The PDK used here is IHP SG13G2 with a modified .lib file: the timing, capacitance and power values were changed, while the .lef, .gds and wire RC files are unchanged. All results below are for the modified .lib, and differ from what the original PDK gives.

`src/rtl/rob_redirect_ctrl.sv`:
```
// Redirect controller inside the reorder buffer: turns commit-time mispredicts and traps
// into a PC redirect pulse, a tagged-entry flush window and a tag-clear pulse.
module rob_redirect_ctrl #(
   parameter int FLUSH_CYCLES = 2,
   parameter int CNT_W        = 16
) (
   input  logic             clk,
   input  logic             reset,
   input  logic             br_valid,
   input  logic             br_mispredict,
   input  logic [31:0]      br_target,
   output logic             br_ready,
   input  logic             trap_valid,
   input  logic [31:0]      trap_address,
   output logic             trap_ready,
   output logic [31:0]      jump_address,
   output logic             wr,
   output logic             delete_tagged,
   output logic             clear_tags,
   output logic             stall_commit,
   output logic [CNT_W-1:0] mispredict_count
);

   typedef enum logic [1:0] {IDLE, FLUSH, RECOVER} state_t;

   localparam logic [3:0] FLUSH_LOAD = 4'(FLUSH_CYCLES - 1);

   state_t      state;
   logic [3:0]  flush_cnt;
   logic        trap_take;
   logic        br_take;
   logic        redirect;
   logic [31:0] redirect_target;

   // A trap outranks a branch presented in the same cycle; the branch simply waits.
   assign trap_ready      = (state == IDLE);
   assign br_ready        = (state == IDLE) && !trap_valid;
   assign trap_take       = trap_valid && trap_ready;
   assign br_take         = br_valid && br_ready;
   assign redirect        = trap_take || (br_take && br_mispredict);
   assign redirect_target = trap_take ? trap_address : br_target;

   // wr and clear_tags default low each cycle so they can only ever be one-cycle pulses.
   always_ff @(posedge clk or posedge reset) begin
      if (reset) begin
         state            <= IDLE;
         flush_cnt        <= '0;
         jump_address     <= '0;
         wr               <= 1'b0;
         delete_tagged    <= 1'b0;
         clear_tags       <= 1'b0;
         stall_commit     <= 1'b0;
         mispredict_count <= '0;
      end else begin
         wr         <= 1'b0;
         clear_tags <= 1'b0;
         case (state)
            IDLE: begin
               if (redirect) begin
                  state         <= FLUSH;
                  wr            <= 1'b1;
                  jump_address  <= redirect_target & ~32'h3;
                  delete_tagged <= 1'b1;
                  stall_commit  <= 1'b1;
                  flush_cnt     <= FLUSH_LOAD;
                  if (mispredict_count != '1)
                     mispredict_count <= mispredict_count + CNT_W'(1);
               end else if (br_take) begin
                  clear_tags <= 1'b1;
               end
            end
            FLUSH: begin
               if (flush_cnt == 4'd0) begin
                  state         <= RECOVER;
                  delete_tagged <= 1'b0;
                  clear_tags    <= 1'b1;
               end else begin
                  flush_cnt <= flush_cnt - 4'd1;
               end
            end
            RECOVER: begin
               state        <= IDLE;
               stall_commit <= 1'b0;
            end
            default: state <= IDLE;
         endcase
      end
   end

endmodule

```
`config.mk`:
```
export PLATFORM = ihp-sg13g2
export DESIGN_NAME = rob_redirect_ctrl
export DESIGN_NICKNAME = d
export VERILOG_FILES = /design/src/rtl/rob_redirect_ctrl.sv
export SDC_FILE = /design/constraint.sdc
export NUM_CORES = 1
export LEC_CHECK = 0
export ABC_AREA = 1
export ABC_CLOCK_PERIOD_IN_PS = 2100
export BUFFER_PORTS_ARGS = -buffer_cell sg13g2_buf_2
export CAP_MARGIN = 25
export CORE_MARGIN = 24
export CORE_UTILIZATION = 50
export DETAILED_ROUTE_END_ITERATION = 12
export LIB_FILES = /design/modified/sg13g2_stdcell_typ_1p20V_25C.lib
export PLACE_DENSITY_LB_ADDON = 0.05
export SLEW_MARGIN = 20
export SYNTH_ARGS = -nofsm -noshare
export SYNTH_HDL_FRONTEND = slang
export SYNTH_SLANG_ARGS = --single-unit
export TNS_END_PERCENT = 30
```
`constraint.sdc`:
```
create_clock -name clk -period 2.1 [get_ports clk]
set_clock_uncertainty 0.1 [all_clocks]
set_input_delay 0.42 -clock clk [delete_from_list [all_inputs] [get_ports clk]]
set_output_delay 0.42 -clock clk [all_outputs]
set_load 0.1 [all_outputs]
```
`ihp-sg13g2_excerpts/config.mk`:
```
# Excerpt of ihp-sg13g2/config.mk
# A value set with ?= is a default, which the design's own settings replace.
export DONT_USE_CELLS += \
sg13g2_lgcp_1 \
sg13g2_sighold \
sg13g2_slgcp_1 \
sg13g2_dfrbp_2
export MIN_ROUTING_LAYER    ?= Metal2
export MAX_ROUTING_LAYER    ?= Metal5
```
`ihp-sg13g2_excerpts/tech.lef`:
```
# Excerpt of ihp-sg13g2/lef/sg13g2_tech.lef
LAYER Metal1
  TYPE ROUTING ;
  DIRECTION HORIZONTAL ;
  PITCH 0.42 ;
  WIDTH 0.16 ;
END Metal1
LAYER Metal2
  TYPE ROUTING ;
  DIRECTION VERTICAL ;
  PITCH 0.48 ;
  WIDTH 0.20 ;
END Metal2
LAYER Metal3
  TYPE ROUTING ;
  DIRECTION HORIZONTAL ;
  PITCH 0.42 ;
  WIDTH 0.20 ;
END Metal3
LAYER Metal4
  TYPE ROUTING ;
  DIRECTION VERTICAL ;
  PITCH 0.48 ;
  WIDTH 0.20 ;
END Metal4
LAYER Metal5
  TYPE ROUTING ;
  DIRECTION HORIZONTAL ;
  PITCH 0.42 ;
  WIDTH 0.20 ;
END Metal5
# Excerpt of ihp-sg13g2/lef/sg13g2_stdcell.lef
SITE CoreSite
  CLASS CORE ;
  SIZE 0.48 BY 3.78 ;
END CoreSite
```
`ihp-sg13g2_excerpts/setRC.tcl`:
```
# Excerpt of ihp-sg13g2/setRC.tcl
# Resistance in kohm and capacitance in pF, per um of wire. Final timing uses extracted values instead.
set_layer_rc -layer Metal2 -resistance 2.53519E-03 -capacitance 1.69121E-04
set_layer_rc -layer Metal3 -resistance 1.54329E-03 -capacitance 1.82832E-04
set_layer_rc -layer Metal4 -resistance 6.31424E-04 -capacitance 1.66454E-04
set_layer_rc -layer Metal5 -resistance 6.84051E-04 -capacitance 8.57431E-05
set_wire_rc -signal -resistance 2.07259E-03 -capacitance 1.73072E-04
set_wire_rc -clock -resistance 2.48603E-03 -capacitance 1.44812E-04
```
`ihp-sg13g2_excerpts/modified/cells.lib`:
```
/* Modified .lib (not the original IHP SG13G2 values) */
/* An excerpt, not the whole library; the values are the modified ones that the flow read. It holds,
   for a selection of cell families, the type with the most total area after synthesis of run 1. It
   also covers part of the worst setup path after synthesis of run 1. Delay tables are given for
   some arcs of that path, cut to the rows and columns near its slews and loads. Further tables are
   examples, with their first few index points only. Other cells, attributes and tables are omitted.
   */
/* /design/modified/sg13g2_stdcell_typ_1p20V_25C.lib (modified) */
library (sg13g2_stdcell_typ_1p20V_25C) {
  delay_model : table_lookup;
  capacitive_load_unit (1,pf);
  leakage_power_unit : "1pW";
  time_unit : "1ns";
  voltage_unit : "1V";
  nom_voltage : 1.2;
  power_lut_template (POWER_7x7ds1) {
    variable_1 : input_transition_time;
    variable_2 : total_output_net_capacitance;
  }
  lu_table_template (TIMING_DELAY_7x7ds1) {
    variable_1 : input_net_transition;
    variable_2 : total_output_net_capacitance;
  }
  power_lut_template (passive_POWER_7x1ds1) {
    variable_1 : input_transition_time;
  }
  cell (sg13g2_a21o_1) {
    area : 12.7008;
    cell_leakage_power : 264.354;
    pin (X) {
      direction : "output";
      function : "((A1*A2)+B1)";
      timing () {
        related_pin : "A1";
        timing_sense : positive_unate;
        timing_type : combinational;
        cell_rise (TIMING_DELAY_7x7ds1) {
          index_1 ("0.0186, 0.0966, 0.174");
          index_2 ("0.001, 0.0234, 0.039");
          values ( \
            "0.141345, 0.265055, 0.342078", \
            "0.204125, 0.328053, 0.405039", \
            "0.248617, 0.374511, 0.451556" \
          );
        }
      }
    }
    pin (A1) {
      direction : "input";
      capacitance : 0.00250017;
    }
    pin (A2) {
      direction : "input";
      capacitance : 0.00258275;
    }
    pin (B1) {
      direction : "input";
      capacitance : 0.0024211;
    }
  }
  cell (sg13g2_and2_1) {
    area : 9.072;
    cell_leakage_power : 308.246;
    pin (X) {
      direction : "output";
      function : "(A*B)";
      timing () {
        related_pin : "A";
        timing_sense : positive_unate;
        timing_type : combinational;
        cell_rise (TIMING_DELAY_7x7ds1) {
          index_1 ("0.0186, 0.0966");
          index_2 ("0.001, 0.0234");
          values ( \
            "0.0841978, 0.171554", \
            "0.125079, 0.213671" \
          );
        }
      }
    }
    pin (A) {
      direction : "input";
      capacitance : 0.00221203;
    }
    pin (B) {
      direction : "input";
      capacitance : 0.00220642;
    }
  }
  cell (sg13g2_buf_1) {
    area : 7.2576;
    cell_leakage_power : 161.063;
    pin (X) {
      direction : "output";
      function : "A";
      timing () {
        related_pin : "A";
        timing_sense : positive_unate;
        timing_type : combinational;
        cell_fall (TIMING_DELAY_7x7ds1) {
          index_1 ("0.0966, 0.174");
          index_2 ("0.001, 0.0234");
          values ( \
            "0.102578, 0.170563", \
            "0.126505, 0.196157" \
          );
        }
      }
    }
    pin (A) {
      direction : "input";
      capacitance : 0.00194652;
    }
  }
  cell (sg13g2_dfrbpq_1) {
    area : 48.9888;
    cell_leakage_power : 969.98;
    pin (Q) {
      direction : "output";
      function : "IQ";
      timing () {
        related_pin : "CLK";
        timing_sense : non_unate;
        timing_type : rising_edge;
        cell_fall (TIMING_DELAY_7x7ds1) {
          index_1 ("0.0186, 0.0966");
          index_2 ("0.001, 0.0234");
          values ( \
            "0.205199, 0.278127", \
            "0.255219, 0.328314" \
          );
        }
      }
    }
    pin (CLK) {
      direction : "input";
      capacitance : 0.00252041;
      internal_power () {
        rise_power (passive_POWER_7x1ds1) {
          index_1 ("0.0186, 0.0966, 0.174");
          values ( \
            "0.0123724, 0.0119398, 0.0119693" \
          );
        }
      }
    }
    pin (D) {
      direction : "input";
      capacitance : 0.00129185;
    }
    pin (RESET_B) {
      direction : "input";
      capacitance : 0.00462886;
    }
    ff (IQ,IQN) {
      clear : "RESET_B'";
      clocked_on : "CLK";
      next_state : "D";
    }
  }
  cell (sg13g2_inv_1) {
    area : 5.4432;
    cell_leakage_power : 152.468;
    pin (Y) {
      direction : "output";
      function : "!(A)";
      timing () {
        related_pin : "A";
        timing_sense : negative_unate;
        timing_type : combinational;
        cell_rise (TIMING_DELAY_7x7ds1) {
          index_1 ("0.0966, 0.174");
          index_2 ("0.0648, 0.108");
          values ( \
            "0.236632, 0.352545", \
            "0.277374, 0.393679" \
          );
        }
      }
    }
    pin (A) {
      direction : "input";
      capacitance : 0.00298215;
    }
  }
  cell (sg13g2_nand2_1) {
    area : 7.2576;
    cell_leakage_power : 142.992;
    pin (Y) {
      direction : "output";
      function : "!(A*B)";
      timing () {
        related_pin : "A";
        timing_sense : negative_unate;
        timing_type : combinational;
        cell_fall (TIMING_DELAY_7x7ds1) {
          index_1 ("0.0186, 0.0966, 0.174");
          index_2 ("0.001, 0.0234, 0.039");
          values ( \
            "0.0310538, 0.127866, 0.193519", \
            "0.0545191, 0.170567, 0.237082", \
            "0.0677459, 0.207234, 0.278296" \
          );
        }
      }
      internal_power () {
        related_pin : "B";
        rise_power (POWER_7x7ds1) {
          index_1 ("0.0186, 0.0966");
          index_2 ("0.001, 0.0234, 0.039");
          values ( \
            "0.00172634, 0.00185691, 0.00183506", \
            "0.00159133, 0.00173643, 0.00174103" \
          );
        }
      }
    }
    pin (A) {
      direction : "input";
      capacitance : 0.00219331;
    }
    pin (B) {
      direction : "input";
      capacitance : 0.00226337;
    }
  }
  cell (sg13g2_nand2_2) {
    area : 10.8864;
    pin (Y) {
      direction : "output";
      function : "!(A*B)";
      timing () {
        related_pin : "B";
        timing_sense : negative_unate;
        timing_type : combinational;
        cell_fall (TIMING_DELAY_7x7ds1) {
          index_1 ("0.0966, 0.174");
          index_2 ("0.001, 0.0468, 0.078");
          values ( \
            "0.0590762, 0.175258, 0.244482", \
            "0.0728481, 0.207754, 0.280115" \
          );
        }
      }
    }
    pin (A) {
      direction : "input";
      capacitance : 0.00424963;
    }
    pin (B) {
      direction : "input";
      capacitance : 0.00434198;
    }
  }
  cell (sg13g2_nand3_1) {
    area : 9.072;
    pin (Y) {
      direction : "output";
      function : "!(A*B*C)";
      timing () {
        related_pin : "A";
        timing_sense : negative_unate;
        timing_type : combinational;
        cell_fall (TIMING_DELAY_7x7ds1) {
          index_1 ("0.3294, 0.6408");
          index_2 ("0.001, 0.0234, 0.039");
          values ( \
            "0.11139, 0.320543, 0.428608", \
            "0.145073, 0.41374, 0.54308" \
          );
        }
      }
    }
    pin (A) {
      direction : "input";
      capacitance : 0.00218863;
    }
    pin (B) {
      direction : "input";
      capacitance : 0.00228721;
    }
    pin (C) {
      direction : "input";
      capacitance : 0.00226417;
    }
  }
  cell (sg13g2_nor2_1) {
    area : 7.2576;
    pin (Y) {
      direction : "output";
      function : "!(A+B)";
      timing () {
        related_pin : "A";
        timing_sense : negative_unate;
        timing_type : combinational;
        cell_rise (TIMING_DELAY_7x7ds1) {
          index_1 ("0.0186, 0.0966");
          index_2 ("0.0648, 0.108");
          values ( \
            "0.632754, 1.01498", \
            "0.682072, 1.06478" \
          );
        }
      }
    }
    pin (A) {
      direction : "input";
      capacitance : 0.00237173;
    }
    pin (B) {
      direction : "input";
      capacitance : 0.00227687;
    }
  }
  cell (sg13g2_nor2b_1) {
    area : 9.072;
    cell_leakage_power : 216.228;
    pin (Y) {
      direction : "output";
      function : "!(A+!B_N)";
    }
    pin (A) {
      direction : "input";
      capacitance : 0.00228031;
    }
    pin (B_N) {
      direction : "input";
      capacitance : 0.00176743;
    }
  }
  cell (sg13g2_o21ai_1) {
    area : 9.072;
    cell_leakage_power : 235.55;
    pin (Y) {
      direction : "output";
      function : "!((A1+A2)*B1)";
      timing () {
        related_pin : "A1";
        timing_sense : negative_unate;
        timing_type : combinational;
        cell_rise (TIMING_DELAY_7x7ds1) {
          index_1 ("0.0186, 0.0966");
          index_2 ("0.001, 0.0234, 0.039");
          values ( \
            "0.104273, 0.348858, 0.516335", \
            "0.148743, 0.39941, 0.567328" \
          );
        }
      }
      internal_power () {
        related_pin : "B1";
        rise_power (POWER_7x7ds1) {
          index_1 ("0.0186, 0.0966, 0.174");
          index_2 ("0.001, 0.0234");
          values ( \
            "0.00131187, 0.00170969", \
            "0.00119306, 0.00152686", \
            "0.00130792, 0.0014148" \
          );
        }
      }
    }
    pin (A1) {
      direction : "input";
      capacitance : 0.0028321;
    }
    pin (A2) {
      direction : "input";
      capacitance : 0.0028061;
    }
    pin (B1) {
      direction : "input";
      capacitance : 0.00269609;
    }
  }
  cell (sg13g2_tielo) {
    area : 7.2576;
    cell_leakage_power : 88.5074;
    pin (L_LO) {
      direction : "output";
      function : "0";
    }
  }
  cell (sg13g2_xnor2_1) {
    area : 14.5152;
    cell_leakage_power : 241.511;
    pin (Y) {
      direction : "output";
      function : "!(A^B)";
      timing () {
        related_pin : "A";
        timing_sense : non_unate;
        timing_type : combinational;
        cell_rise (TIMING_DELAY_7x7ds1) {
          index_1 ("0.0186, 0.0966");
          index_2 ("0.001, 0.0234, 0.039");
          values ( \
            "0.0892096, 0.305721, 0.453209", \
            "0.134378, 0.358476, 0.506562" \
          );
        }
      }
    }
    pin (A) {
      direction : "input";
      capacitance : 0.004385;
    }
    pin (B) {
      direction : "input";
      capacitance : 0.00396888;
    }
  }
}
```
(results with the modified .lib)
# After elaboration in Yosys (flattened, before gate mapping)
# Index checks and enable logic that the tools add are counted.
[totals] ff_bits=56 latchBits=0 ramBits=0 rom_bits=0 input_bits=69 out_inout_bits=54 elab_cells=49 n_memories=0
[classes] addsub=2 multipliers=0 n_div=0 n_lt_le_gt_ge=0 n_eq_ne=6 n_shift=0 n_mux=17 n_bitwise=0 reduce_logical=16
[op_table] cell="two-way mux 32 bit" n=1
[op_table] cell="adder 16 x 1 -> 16 bit (second input constant)" n=1
[op_table] cell="inequality test 16 bit (second input constant)" n=1
[op_table] cell="AND reduction 3 bit" n=3
[op_table] cell="two-way mux 4 bit" n=2
[op_table] cell="case mux 4 bit (2 select lines)" n=1
[op_table] cell="two-way mux 1 bit" n=7
[op_table] cell="case mux 1 bit (2 select lines)" n=3
[op_table] cell="AND reduction 2 bit" n=3
[op_table] cell="logical AND 1 bit" n=4
[op_table] cell="zero test 4 bit" n=1
[op_table] cell="two-way mux 2 bit" n=2
[op_table] cell="inequality test 2 bit (second input constant)" n=2
[op_table] cell="case mux 2 bit (2 select lines)" n=1
[op_table] cell="nonzero test 2 bit" n=2
[op_table] cell="subtractor 4 x 1 -> 4 bit (second input constant)" n=1
[op_table] cell="equality test 2 x 1 -> 1 bit (second input constant)" n=1
[op_table] cell="equality test 2 bit (second input constant)" n=1
[op_table] cell="zero test 2 bit" n=1
[op_table] cell="inequality test 2 x 1 -> 1 bit (second input constant)" n=1
[op_table] cell="zero test 1 bit" n=1
[op_table] cell="logical OR 1 bit" n=1

# Logic depth before layout (Yosys ltp)
# Gate-level depths: netlist of run 1.
[depth] ltp_word=7 ltp_mapped=14 depth_no_buf=13

# Least setup slack after synthesis of run 1
# OpenSTA, ideal clock, no wires.
[synth_timing] path_kind="reg2reg" from="reg state[1]" to="reg mispredict_count[0]" setup_time_ns=0.161 t_arrival_ns=2.491 required_ns=1.839 setup_slack_ns=-0.652 path_stages_with_launch=10 n_path_buf=1 period_less_slack_ns=2.752 cell_sequence="dfrbpq_1 nor2_1 nand2b_1 inv_1 nand3_1 nand2_1 nand2_1 buf_1 nand3_1 nand2_2"
[synth_between] elab_chain_len=6
[synth_lines] item="start, declared" line="28" source="state_t state;"
[synth_lines] item="start signal, assigned" line="46" source="state <= IDLE;"
[synth_lines] item="start signal, assigned" line="60" source="state <= FLUSH;"
[synth_lines] item="start signal, assigned" line="74" source="state <= RECOVER;"
[synth_lines] item="zero test 2 bit" line="36" source="assign trap_ready = (state == IDLE);"
[synth_lines] item="named net trap_ready" line="15" source="output logic trap_ready,"
[synth_lines] item="logical AND 1 bit" line="37" source="assign br_ready = (state == IDLE) && !trap_valid;"
[synth_lines] item="named net br_ready" line="12" source="output logic br_ready,"
[synth_lines] item="logical AND 1 bit" line="39" source="assign br_take = br_valid && br_ready;"
[synth_lines] item="logical AND 1 bit" line="40" source="assign redirect = trap_take || (br_take && br_mispredict);"
[synth_lines] item="logical OR 1 bit" line="40"
[synth_lines] item="AND reduction 3 bit (no line)"
[synth_lines] item="end signal, assigned" line="67" source="mispredict_count <= mispredict_count + CNT_W'(1);"
[synth_lines] item="end, declared" line="21" source="output logic [CNT_W-1:0] mispredict_count"
# The timed path passes the listed nets, and every way through them passes these cells.
# A chain may end at the register's enable or synchronous reset.

# Worst setup path after layout of run 1
[layout_timing] from="reg mispredict_count[1]" to="reg mispredict_count[3]"
[layout_between] elab_chain_len=2
[layout_lines] item="branches (longest 2 deep; another with adder 16 x 1 -> 16 bit)"
# Several ways; the timed one is not identified.

# Cells and area after synthesis of run 1, for the excerpt's cell types
[synth_cells_by_type] lib_cell="dfrbpq_1" n=56 area_um2=2743.4
[synth_cells_by_type] lib_cell="o21ai_1" n=67 area_um2=607.8
[synth_cells_by_type] lib_cell="nand2_1" n=59 area_um2=428.2
[synth_cells_by_type] lib_cell="nand2_2" n=22 area_um2=239.5
[synth_cells_by_type] lib_cell="nand3_1" n=20 area_um2=181.4
[synth_cells_by_type] lib_cell="buf_1" n=16 area_um2=116.1
[synth_cells_by_type] lib_cell="xnor2_1" n=8 area_um2=116.1
[synth_cells_by_type] lib_cell="inv_1" n=19 area_um2=103.4
[synth_cells_by_type] lib_cell="a21o_1" n=3 area_um2=38.1
[synth_cells_by_type] lib_cell="nor2b_1" n=3 area_um2=27.2
[synth_cells_by_type] lib_cell="and2_1" n=1 area_um2=9.1
[synth_cells_by_type] lib_cell="nor2_1" n=1 area_um2=7.3
[synth_cells_by_type] lib_cell="tielo" n=1 area_um2=7.3
[synth_cells_by_type] lib_cell="types not in the excerpt (5)" n=44 area_um2=442.7
[synth_cells_by_type] lib_cell="all cells" n=320 area_um2=5067.6

# Slew, load and delay along the worst setup path after synthesis of run 1
# OpenSTA, ideal clock, no wires.
[synth_path_start] path_kind="reg2reg" launch_clk_at_ns=0.0000
[synth_arcs] lib_cell="dfrbpq_1" arc="CLK -> Q" edges="rise -> fall" in_slew_ns=0.0000 load_cap_pF=0.0053 cell_delay_ns=0.2073
[synth_arcs] lib_cell="nor2_1" arc="A -> Y" edges="fall -> rise" in_slew_ns=0.0358 load_cap_pF=0.1046 cell_delay_ns=0.9960
[synth_arcs] lib_cell="nand2b_1" arc="B -> Y" edges="rise -> fall" in_slew_ns=1.3233 load_cap_pF=0.0029 cell_delay_ns=0.1878
[synth_arcs] lib_cell="inv_1" arc="A -> Y" edges="fall -> rise" in_slew_ns=0.1655 load_cap_pF=0.1068 cell_delay_ns=0.3859
[synth_arcs] lib_cell="nand3_1" arc="A -> Y" edges="rise -> fall" in_slew_ns=0.4254 load_cap_pF=0.0043 cell_delay_ns=0.1555
[synth_arcs] lib_cell="nand2_1" arc="A -> Y" edges="fall -> rise" in_slew_ns=0.1255 load_cap_pF=0.0160 cell_delay_ns=0.1144
[synth_arcs] lib_cell="nand2_1" arc="A -> Y" edges="rise -> fall" in_slew_ns=0.0942 load_cap_pF=0.0169 cell_delay_ns=0.1359
[synth_arcs] lib_cell="buf_1" arc="A -> X" edges="fall -> fall" in_slew_ns=0.1172 load_cap_pF=0.0217 cell_delay_ns=0.1722
[synth_arcs] lib_cell="nand3_1" arc="C -> Y" edges="fall -> rise" in_slew_ns=0.0912 load_cap_pF=0.0045 cell_delay_ns=0.0739
[synth_arcs] lib_cell="nand2_2" arc="B -> Y" edges="rise -> fall" in_slew_ns=0.1116 load_cap_pF=0.0013 cell_delay_ns=0.0625
[synth_path_end] t_arrival_ns=2.4915 required_ns=1.8394 setup_slack_ns=-0.6521

(results with the modified .lib)
==> metrics.cfg, run 1 <==
[floorplanning]
die_h_um = 149
core_um2 = 9480
die_x_um = 149
start_util = 0.535
taps = 0
io_pins = 123
die_area_um2 = 22100
rows = 25

[drt]
post_drt_wl_per_cell_um = 23.8
drc = 0
drtIter0Drc = 106
postRouteAntennaNets = 0
via_per_inst = 5.24
via_count = 2521
dr.pass1.iters = 6
totalWireLength_um = 11500

[critical_path]
crit_required_ps = 2130
slowest_stage = dfrbpq_2
r2r_cells = 13
start_kind = flop
path_cells = nand3_1 -> inv_1 -> nand4_1 -> inv_1 -> nand4_1 -> inv_1 -> nand4_1 -> inv_1 -> nand4_1 -> nand2_2 -> buf_2 -> nand3_1 -> nand2_2
path_class = flop to flop
crit_path_end_kind = flop
worst_ep_arrival_time_ps = 1990
slowest_delay_ps = 290
critPathMaxFanout = 8

[logic_synthesis]
ys_ff_latch = 56
synth.avg_cell_area_um2 = 15.8
synthesis.area_um2 = 5070
postSynthCellCount = 320
ys_warn_count = 1
synth_cell_types = 18
yosysSeqAreaShare = 0.541

[cts]
clockBufferDepth = 2
holdBufCountCts = 0
path_clk_slew_ps = 60
htree_levels = 3
cts.sinks = 56
cts_tree = done
cts_made_buffers = 9
worstSkewPairLatency_ps = 280
clockRootBuffer = buf_4

[timing]
worst-slew-pin-transition_ps = 278
period_share = 0.933
maxSlewHeadroom = 0.889
fin_setup_tns_ps = 0
setup_violations = 0
drv_slew = 0
fmaxAchievable_ghz = 0.510
timing.final.ws_setup_ps = 141
fin_crit_ps = 1960
finalHoldViolations = 0
drv_fanout = 0
timing.hold.ws_ps = 241

[global_route]
antenna_found_initial = 0
grt_pass1_wl_um = 16700
grt_pass1_vias = 2626
grt_max_degree = 9
grt-ovfl-total = 0
gr-usage-all-layers = 0.0693

[job]
cap_violations = 0

[cells_and_area]
final_cell_mix = buf_2 (120), o21ai_1 (67), nand2_1 (59)
final_nets = 545
layout-drive-gt1-share = 0.326
stdcell_count = 481
syn_to_final_growth_pct = 28.6
layout_commonest_cell = buf_2
diodes = 0
multi_input_area_um2 = 2070
ff_latch_area_um2 = 2750
fill_cells = 493

[hold_path]
whs_path_depth = 2
holdCritPathClass = input pin to flop

[power]
irDropWorstVdd_mv = 8.23
powerDensity_nw_per_um2 = 756
leakagePower_nw = 356

[status]
status = finished, final reports clean

[placement]
gp_congestion = 0.554
dp_slack_ps = 41.5
dp_cells = 457
dp_hpwl_um = 9530
portBuffers = 116

metrics by stage:
step	instance area [um^2]	utilization	total power, mW
2_1_floorplan	5090	-	4.16
3_3_place_gp	6270	0.661	4.58
3_5_place_dp	6270	0.661	4.63
4_1_cts	6450	0.680	4.95
5_1_grt	6520	0.688	5.17
6_report	6520	0.688	4.93
final timing paths:
check                                           startpoint                              end  slack [ps]
max                        mispredict_count[1]$_DFFE_PP0P_  mispredict_count[3]$_DFFE_PP0P_         140
min                                          br_mispredict             clear_tags$_DFF_PP0_         240
max reg2reg                mispredict_count[1]$_DFFE_PP0P_  mispredict_count[3]$_DFFE_PP0P_         140
min reg2reg                    jump_address[9]$_DFFE_PP0P_      jump_address[9]$_DFFE_PP0P_         290
max in group asynchronous                            reset  mispredict_count[5]$_DFFE_PP0P_         900
min in group asynchronous                            reset      jump_address[6]$_DFFE_PP0P_         390
cells in the mapped netlist:
master / number / share of area
o21ai_1: 67 / 0.12
xnor2_1: 8 / 0.023
buf_2: 1 / 0.0018
nand3_1: 20 / 0.036
buf_8: 1 / 0.0047
buf_1: 16 / 0.023
inv_1: 19 / 0.020
a21o_1: 3 / 0.0075
tielo: 1 / 0.0014
and2_1: 1 / 0.0018
nand2_1: 59 / 0.084
nand2_2: 22 / 0.047
xor2_1: 4 / 0.011
dfrbpq_1: 56 / 0.54
nand4_1: 4 / 0.0086
nor2_1: 1 / 0.0014
nor2b_1: 3 / 0.0054
nand2b_1: 34 / 0.061
layout make-up:
class,instances,area share
inverter,19,0.0161
clock buffer,16,0.0278
sequential,56,0.422
timing repair buffer,162,0.215
multi-input combinational,226,0.317
tie,2,0.00223
power breakdown:
group	internal (mW)	switching [mW]
sequential	2.24	0.118
clock	0.123	0.213
combinational	0.390	1.85
flip-flops by register name, indices dropped and copies added, names as in the netlist:
name / count
flush_cnt: 4
state: 2
clear_tags: 1
delete_tagged: 1
wr: 1
jump_address: 30
mispredict_count: 16
stall_commit: 1
critical path: cells and delay by family, from the launching register on:
kind / cells / cell delay, ps
buffers and inverters: 5 / 390
AND/OR/NAND/NOR: 8 / 1020
flip-flops: 1 / 290
routing by layer:
metal	wire [um]	GRT usage
Metal5	6	0
Metal4	221	0.000209
Metal3	4960	0.109
Metal2	6280	0.175
repair_timing:
| action | CTS | global route |
|---|---|---|
| setup buffers | 0 | 8 |
| gates resized for setup | 0 | 4 |
| endpoints found under the setup margin | 0 | 15 |
kinds of logic (layout without fill, tap and decap cells):
family,Yosys count,count (layout),share of synthesized area
compound gates,70,70,0.127
xor+xnor,12,12,0.0344
simple gates,144,144,0.246
other cells,1,2,0.00143
flops,56,56,0.541
buf+inv,37,197,0.0498
Power figures use the tool's default switching activity.
==> run 2, diff against run 1 <==
- ABC_AREA: 1 -> 0
- CORE_UTILIZATION: 50 -> 49
(results with the modified .lib)
==> run 2 against run 1 <==
  * Die area shrank 1.0%
  * Sequential power rose by 2%
  * Fmax grew 8.4%
  * Highest routed layer is now Metal4
==> metrics.cfg, run 2 <==
[cts]
htree_levels = 3  ; unchanged
path_clk_slew_ps = 60  ; about the same
clockRootBuffer = buf_4  ; unchanged
cts_tree = done  ; unchanged
cts-resized-gates = 0  ; unchanged
cts.sinks = 56  ; unchanged
holdBufCountCts = 0  ; unchanged
cts_made_buffers = 9  ; unchanged
worstSkewPairLatency_ps = 280  ; about the same
cts_setup_buffers = 0  ; unchanged
clockBufferDepth = 2  ; unchanged

[logic_synthesis]
ys_ff_latch = 56  ; unchanged
synth_top_cells_by_count = mux2_1 (65), dfrbpq_1 (56), nor2_1 (14)  ; was o21ai_1 (67), nand2_1 (59), dfrbpq_1 (56)
synthesis.area_um2 = 4890  ; was 5070 um^2
yosysSeqAreaShare = 0.561  ; was 0.541
ys_dominant_reg_cell = dfrbpq_1  ; unchanged
synth.avg_cell_area_um2 = 22.0  ; was 15.8 um^2
synth_area_leaders = dfrbpq_1 (56%), mux2_1 (24%), nor2_1 (2.1%), a21oi_1 (1.9%), nand2b_1 (1.7%)  ; was dfrbpq_1 (54%), o21ai_1 (12%), nand2_1 (8.4%), nand2b_1 (6.1%), nand2_2 (4.7%)
postSynthCellCount = 222  ; was 320
yosysMostFrequentCell = mux2_1  ; was o21ai_1
synth_top_cell_by_area = dfrbpq_1  ; unchanged
ys_warn_count = 1  ; unchanged
synth_top_cell_area_share = 0.561  ; was 0.541
synth_cell_types = 28  ; was 18

[critical_path]
start_kind = flop  ; unchanged
path_delay_family = buffers and inverters  ; was simple AND/OR/NAND/NOR gates
crit_path_end_kind = flop  ; unchanged
r2r_cells = 7  ; was 13
crit_required_ps = 2120  ; was 2130 ps
critPathBufInv = 3  ; was 5
path_class = flop to flop  ; unchanged
worst-path-stages = 7  ; was 13
slowest_stage = dfrbpq_1  ; was dfrbpq_2
slowest_delay_ps = 290  ; about the same
path_cells = or2_1 -> inv_1 -> nand2_1 -> buf_2 -> buf_2 -> mux2_1 -> mux2_1  ; was nand3_1 -> inv_1 -> nand4_1 -> inv_1 -> nand4_1 -> inv_1 -> nand4_1 -> inv_1 -> nand4_1 -> nand2_2 -> buf_2 -> nand3_1 -> nand2_2
critPathMaxFanout = 6  ; was 8
worst_ep_arrival_time_ps = 1820  ; was 1990 ps

[placement]
dpl-instance-area_um2 = 6010  ; was 6270 um^2
dp_hpwl_um = 8760  ; was 9530 um
gp_congestion = 0.580  ; was 0.554
portBuffers = 116  ; unchanged

[cells_and_area]
layout-drive-gt1-share = 0.372  ; was 0.326
final_nets = 431  ; was 545
largest_reg_flops = 30  ; unchanged
top_register = jump_address  ; unchanged
layout_commonest_cell = buf_2  ; unchanged
diodes = 0  ; unchanged
fill_cells = 459  ; was 493
fin_area_um2 = 6150  ; was 6520 um^2
final_cell_mix = buf_2 (121), mux2_1 (65), dfrbpq_1 (56)  ; was buf_2 (120), o21ai_1 (67), nand2_1 (59)
syn_to_final_growth_pct = 25.7  ; was 28.6%
top_regs = jump_address: 30 flops, mispredict_count: 16 flops, flush_cnt: 4 flops  ; unchanged

[global_route]
antenna_found_initial = 0  ; unchanged
grt_max_degree = 9  ; unchanged
grt-ovfl-total = 0  ; unchanged
gr-usage-all-layers = 0.0664  ; was 0.0693
grt_pass1_vias = 2240  ; was 2,626
grt_pass1_wl_um = 15600  ; was 16,700 um

[floorplanning]
die_area_um2 = 21900  ; was 22,100 um^2
taps = 0  ; unchanged
die_h_um = 148  ; was 149 um
die_x_um = 148  ; was 149 um
start_util = 0.518  ; was 0.535
io_pins = 123  ; unchanged
rows = 25  ; unchanged
core_um2 = 9430  ; was 9480 um^2

[drt]
drc = 0  ; unchanged
via_per_inst = 5.56  ; was 5.24
via_count = 2001  ; was 2,521
wl_metal2_um = 5440  ; was 6280 um
dr.pass1.iters = 4  ; was 6
post_drt_wl_per_cell_um = 28.9  ; was 23.8 um
dr_wl_metal3_um = 4910  ; was 4960 um
totalWireLength_um = 10400  ; was 11,500 um
wl_metal4_um = 70  ; was 221 um
postRouteAntennaNets = 0  ; unchanged
drtIter0Drc = 107  ; was 106

[power]
power_mw = 5.00  ; was 4.93 mW
powerDensity_nw_per_um2 = 814  ; was 756 nW/um^2
irDropWorstVdd_mv = 9.25  ; was 8.23 mV
leakagePower_nw = 382  ; was 356 nW

[job]
cap_violations = 0  ; unchanged

[timing]
period_share = 0.861  ; was 0.933
setup_violations = 0  ; unchanged
fmaxAchievable_ghz = 0.553  ; was 0.510 GHz
grt_setup_unrepaired = false
drv_fanout = 0  ; unchanged
worst-slew-pin-transition_ps = 399  ; was 278 ps
fin_setup_tns_ps = 0  ; unchanged
fin_crit_ps = 1810  ; was 1960 ps
maxSlewHeadroom = 0.841  ; was 0.889
finalHoldViolations = 0  ; unchanged
drv_slew = 0  ; unchanged

[hold_path]
holdCritPathClass = input pin to flop  ; unchanged
whs_path_depth = 3  ; was 2

[status]
status = finished, final reports clean  ; unchanged

[run 2: cell type report]
| class | count | area, um^2 | area share |
|---|---|---|---|
| Sequential cell | 56 | 2740 | 0.446 |
| Multi-Input combinational cell | 148 | 2000 | 0.325 |
| Inverter | 7 | 38.1 | 0.00620 |
| Clock buffer | 9 | 131 | 0.0213 |
| Timing Repair Buffer | 138 | 1220 | 0.199 |
| Tie cell | 2 | 14.5 | 0.00236 |
[run 2: path summary, 6_finish.rpt]
check                                               from                              end  slack (ps)
worst min register to register  flush_cnt[3]$_DFFE_PP0P_         flush_cnt[3]$_DFFE_PP0P_         310
max in group asynchronous                          reset  mispredict_count[7]$_DFFE_PP0P_         950
worst min-delay path                            br_valid             clear_tags$_DFF_PP0_         280
min in group asynchronous                          reset  mispredict_count[0]$_DFFE_PP0P_         390
worst max-delay path                state[0]$_DFFE_PP0P_     jump_address[21]$_DFFE_PP0P_         290
worst max register to register      state[0]$_DFFE_PP0P_     jump_address[21]$_DFFE_PP0P_         290
[run 2: logic make-up (layout without fill, tap and decap cells)]
kind of cell	Yosys count	after routing	share of synthesized area
simple gates	58	58	0.114
buf+inv	17	154	0.0289
flops	56	56	0.561
other cells	1	2	0.00148
mux	65	65	0.241
xor+xnor	4	4	0.0119
compound gates	21	21	0.0416
[run 2: power breakdown]
part           switching, mW  internal (mW)  total (mW)
registers              0.154           2.25        2.40
clock network          0.201         0.0993       0.301
logic                   1.84          0.452        2.29
total                   2.20           2.80        5.00
[run 2: routing by layer]
layer   vias to the layer above  share of wire  global-route usage
Metal3                       24           0.47               0.111
Metal1                     1102              -                   -
Metal5                        -              0                   0
Metal4                        0         0.0067                   0
Metal2                      875           0.52               0.160
[run 2: stage by stage]
stage                util  hold WS, ps  cells  worst slack [ps]
floorplan               -          258    223              98.5
global placement    0.638          287    351               224
detailed placement  0.638          289    351               176
CTS                 0.651          278    360               280
global route        0.651          281    360               138
finish              0.651          284    360               293
[run 2: tightest hold or removal path: cells and delay by family]
family,cells,cell delay (ps)
buf+inv,1,80
simple gates,2,120
==> run 3, diff against run 2 <==
- ABC_CLOCK_PERIOD_IN_PS: 2100 -> 1500
- CORE_UTILIZATION: 49 -> 44
- clock period: 2.1 -> 1.5 ns (I/O delays scaled with it)
(results with the modified .lib)
==> run 3 against run 2 <==
  * The run now ends with negative setup slack unresolved
  * Critical path depth is 1 lower
  * First-iteration DRC count is 31% lower
  * Via count is 2.2% higher
  * Sequential share of layout area is 2.9 points lower
  * Register-to-register slack worse by 320 ps
  * Clock power is 53% higher
  * Critical endpoint is now mispredict_count[6]$_DFFE_PP0P_
  * Largest power group is now combinational cells
==> metrics.cfg, run 3 (synthesis results as in run 2) <==
[critical_path]
slowest_stage = dfrbpq_1  ; unchanged
critPathBufInv = 2  ; was 3
rr_startpoint = state[1]$_DFFE_PP0P_  ; was state[0]$_DFFE_PP0P_
slowest_delay_ps = 250  ; was 290 ps
r2r_cells = 6  ; was 7
reg2reg_slack_ps = -30  ; was 290 ps
start_kind = flop  ; unchanged
critPathMaxFanout = 8  ; was 6
path_delay_family = simple AND/OR/NAND/NOR gates  ; was buffers and inverters
path_cells = or2_2 -> buf_1 -> nor4_2 -> buf_2 -> and2_2 -> mux2_1  ; was or2_1 -> inv_1 -> nand2_1 -> buf_2 -> buf_2 -> mux2_1 -> mux2_1
rr_endpoint = mispredict_count[6]$_DFFE_PP0P_  ; was jump_address[21]$_DFFE_PP0P_
crit_path_end_kind = flop  ; unchanged
path_class = flop to flop  ; unchanged
crit_required_ps = 1520  ; was 2120 ps
worst-path-stages = 6  ; was 7
worst_ep_arrival_time_ps = 1560  ; was 1820 ps

[placement]
gp_congestion = 0.568  ; was 0.580
dpl-instance-area_um2 = 6250  ; was 6010 um^2
portBuffers = 116  ; unchanged
dp_hpwl_um = 8880  ; was 8760 um
dp_slack_ps = -125  ; was 176 ps

[cells_and_area]
top_register = jump_address  ; unchanged
layout-drive-gt1-share = 0.448  ; was 0.372
layout_commonest_cell = buf_2  ; unchanged
final_cell_mix = buf_2 (125), mux2_1 (65), dfrbpq_1 (40)  ; was buf_2 (121), mux2_1 (65), dfrbpq_1 (56)
final_nets = 459  ; was 431
ff_latch_area_um2 = 2770  ; was 2740 um^2
final_util = 0.619  ; was 0.651
fill_cells = 564  ; was 459
top_regs = jump_address: 30 flops, mispredict_count: 16 flops, flush_cnt: 4 flops  ; unchanged
multi_input_area_um2 = 2040  ; was 2000 um^2
diodes = 0  ; unchanged
fin_area_um2 = 6640  ; was 6150 um^2
syn_to_final_growth_pct = 35.8  ; was 25.7%
largest_reg_flops = 30  ; unchanged

[floorplanning]
start_util = 0.456  ; was 0.518
die_area_um2 = 23500  ; was 21,900 um^2
core_um2 = 10700  ; was 9430 um^2
io_pins = 123  ; unchanged
taps = 0  ; unchanged
die_h_um = 153  ; was 148 um
die_x_um = 153  ; was 148 um
rows = 27  ; was 25

[drt]
dr.pass1.iters = 4  ; unchanged
postRouteAntennaNets = 0  ; unchanged
drtIter0Drc = 74  ; was 107
post_drt_wl_per_cell_um = 27.0  ; was 28.9 um
wl_metal4_um = 14  ; was 70 um
drc = 0  ; unchanged
dr_wl_metal3_um = 4930  ; was 4910 um
via_count = 2045  ; was 2,001
via_per_inst = 5.18  ; was 5.56
totalWireLength_um = 10700  ; was 10,400 um
wl_metal2_um = 5740  ; was 5440 um

[cts]
htree_levels = 3  ; unchanged
cts_tree = done  ; unchanged
worstSkewPairLatency_ps = 280  ; about the same
holdBufCountCts = 0  ; unchanged
path_clk_slew_ps = 60  ; about the same
cts.sinks = 56  ; unchanged
clockRootBuffer = buf_4  ; unchanged
clockBufferDepth = 2  ; unchanged
cts_made_buffers = 9  ; unchanged

[power]
powerDensity_nw_per_um2 = 1100  ; was 814 nW/um^2
leakagePower_nw = 463  ; was 382 nW
irDropWorstVdd_mv = 20.3  ; was 9.25 mV

[timing]
fin_crit_ps = 1530  ; was 1810 ps
worst-slew-pin-transition_ps = 276  ; was 399 ps
timing.final.ws_setup_ps = -31.2  ; was 293 ps
drv_fanout = 0  ; unchanged
drv_slew = 0  ; unchanged
fmaxAchievable_ghz = 0.653  ; was 0.553 GHz
maxSlewHeadroom = 0.890  ; was 0.841
period_share = 1.02  ; was 0.861
finalHoldViolations = 0  ; unchanged
setup_violations = 5  ; was 0
grt_setup_unrepaired = true  ; was false

[global_route]
grt_pass1_wl_um = 15800  ; was 15,600 um
antenna_found_initial = 0  ; unchanged
grt_max_degree = 9  ; unchanged
grt_pass1_vias = 2325  ; was 2,240
gr-usage-all-layers = 0.0611  ; was 0.0664
grt-ovfl-total = 0  ; unchanged

[hold_path]
whs_path_depth = 3  ; unchanged
hold_end = clear_tags$_DFF_PP0_  ; unchanged
holdCritPathClass = input pin to flop  ; unchanged
hold_path_startpoint = br_valid  ; unchanged

[status]
violations = negative setup slack
status = finished with violations  ; was finished, final reports clean

[job]
cap_violations = 0  ; unchanged

==> run 3: cell types whose count changed in the layout (fill, tap and decap cells not counted), moves of 4 or more <==
cell and change:
buf_1 +19, buf_2 +4, buf_8 +4, dfrbpq_1 -16, buf_4 +7, dfrbpq_2 +16
==> run 3: cell type report <==
class                           instances  share of cell area
Clock buffer                           16              0.0273
Tie cell                                2             0.00219
Multi-Input combinational cell        148               0.307
Timing Repair Buffer                  166               0.239
Inverter                                7             0.00765
Sequential cell                        56               0.417
==> run 3: layer usage <==
| metal | track usage | up-vias | part of all wire |
|---|---|---|---|
| Metal5 | 0 | - | 0 |
| Metal4 | 0 | 0 | 0.0013 |
| Metal3 | 0.103 | 6 | 0.46 |
| Metal2 | 0.146 | 874 | 0.54 |
| Metal1 | - | 1165 | - |
==> run 3: power breakdown <==
group	total [mW]	switching, mW	internal (mW)
Sequential	3.37	0.201	3.17
Combinational	3.45	2.66	0.795
Clock	0.460	0.288	0.172
Total	7.29	3.15	4.14
==> run 3: timing repair <==
item,in CTS,in global routing
pin swaps,4,7
resized for setup,7,21
setup endpoints to repair,42,51
setup buffers,2,4
==> run 3: worst max path at each step <==
stage | start | to | slack (ps)
2_1_floorplan | mispredict_count[2]$_DFFE_PP0P_ | mispredict_count[6]$_DFFE_PP0P_ | -220
3_3_place_gp | state[1]$_DFFE_PP0P_ | jump_address[27]$_DFFE_PP0P_ | -100
3_5_place_dp | br_valid | jump_address[2]$_DFFE_PP0P_ | -130
4_1_cts | state[0]$_DFFE_PP0P_ | br_ready | -100
5_1_grt | state[1]$_DFFE_PP0P_ | mispredict_count[6]$_DFFE_PP0P_ | -120
6_report | state[1]$_DFFE_PP0P_ | mispredict_count[6]$_DFFE_PP0P_ | -30
==> run 3: worst register-to-register path, stage delays in order (launching register included) <==
cell and delay, ps:
dfrbpq_1 250, or2_2 200, buf_1 110, nor4_2 130, buf_2 190, and2_2 170, mux2_1 220
==> run 3: metrics by stage <==
stage	TNS (ps)	hold WS, ps	cells	power (mW)
final	-75.2	140	395	7.29
after global routing	-2860	122	395	7.60
after CTS	-910	118	391	7.25
after detailed placement	-3280	292	373	6.75
after global placement	-2990	288	373	6.73
after floorplan	-6830	258	223	6.10
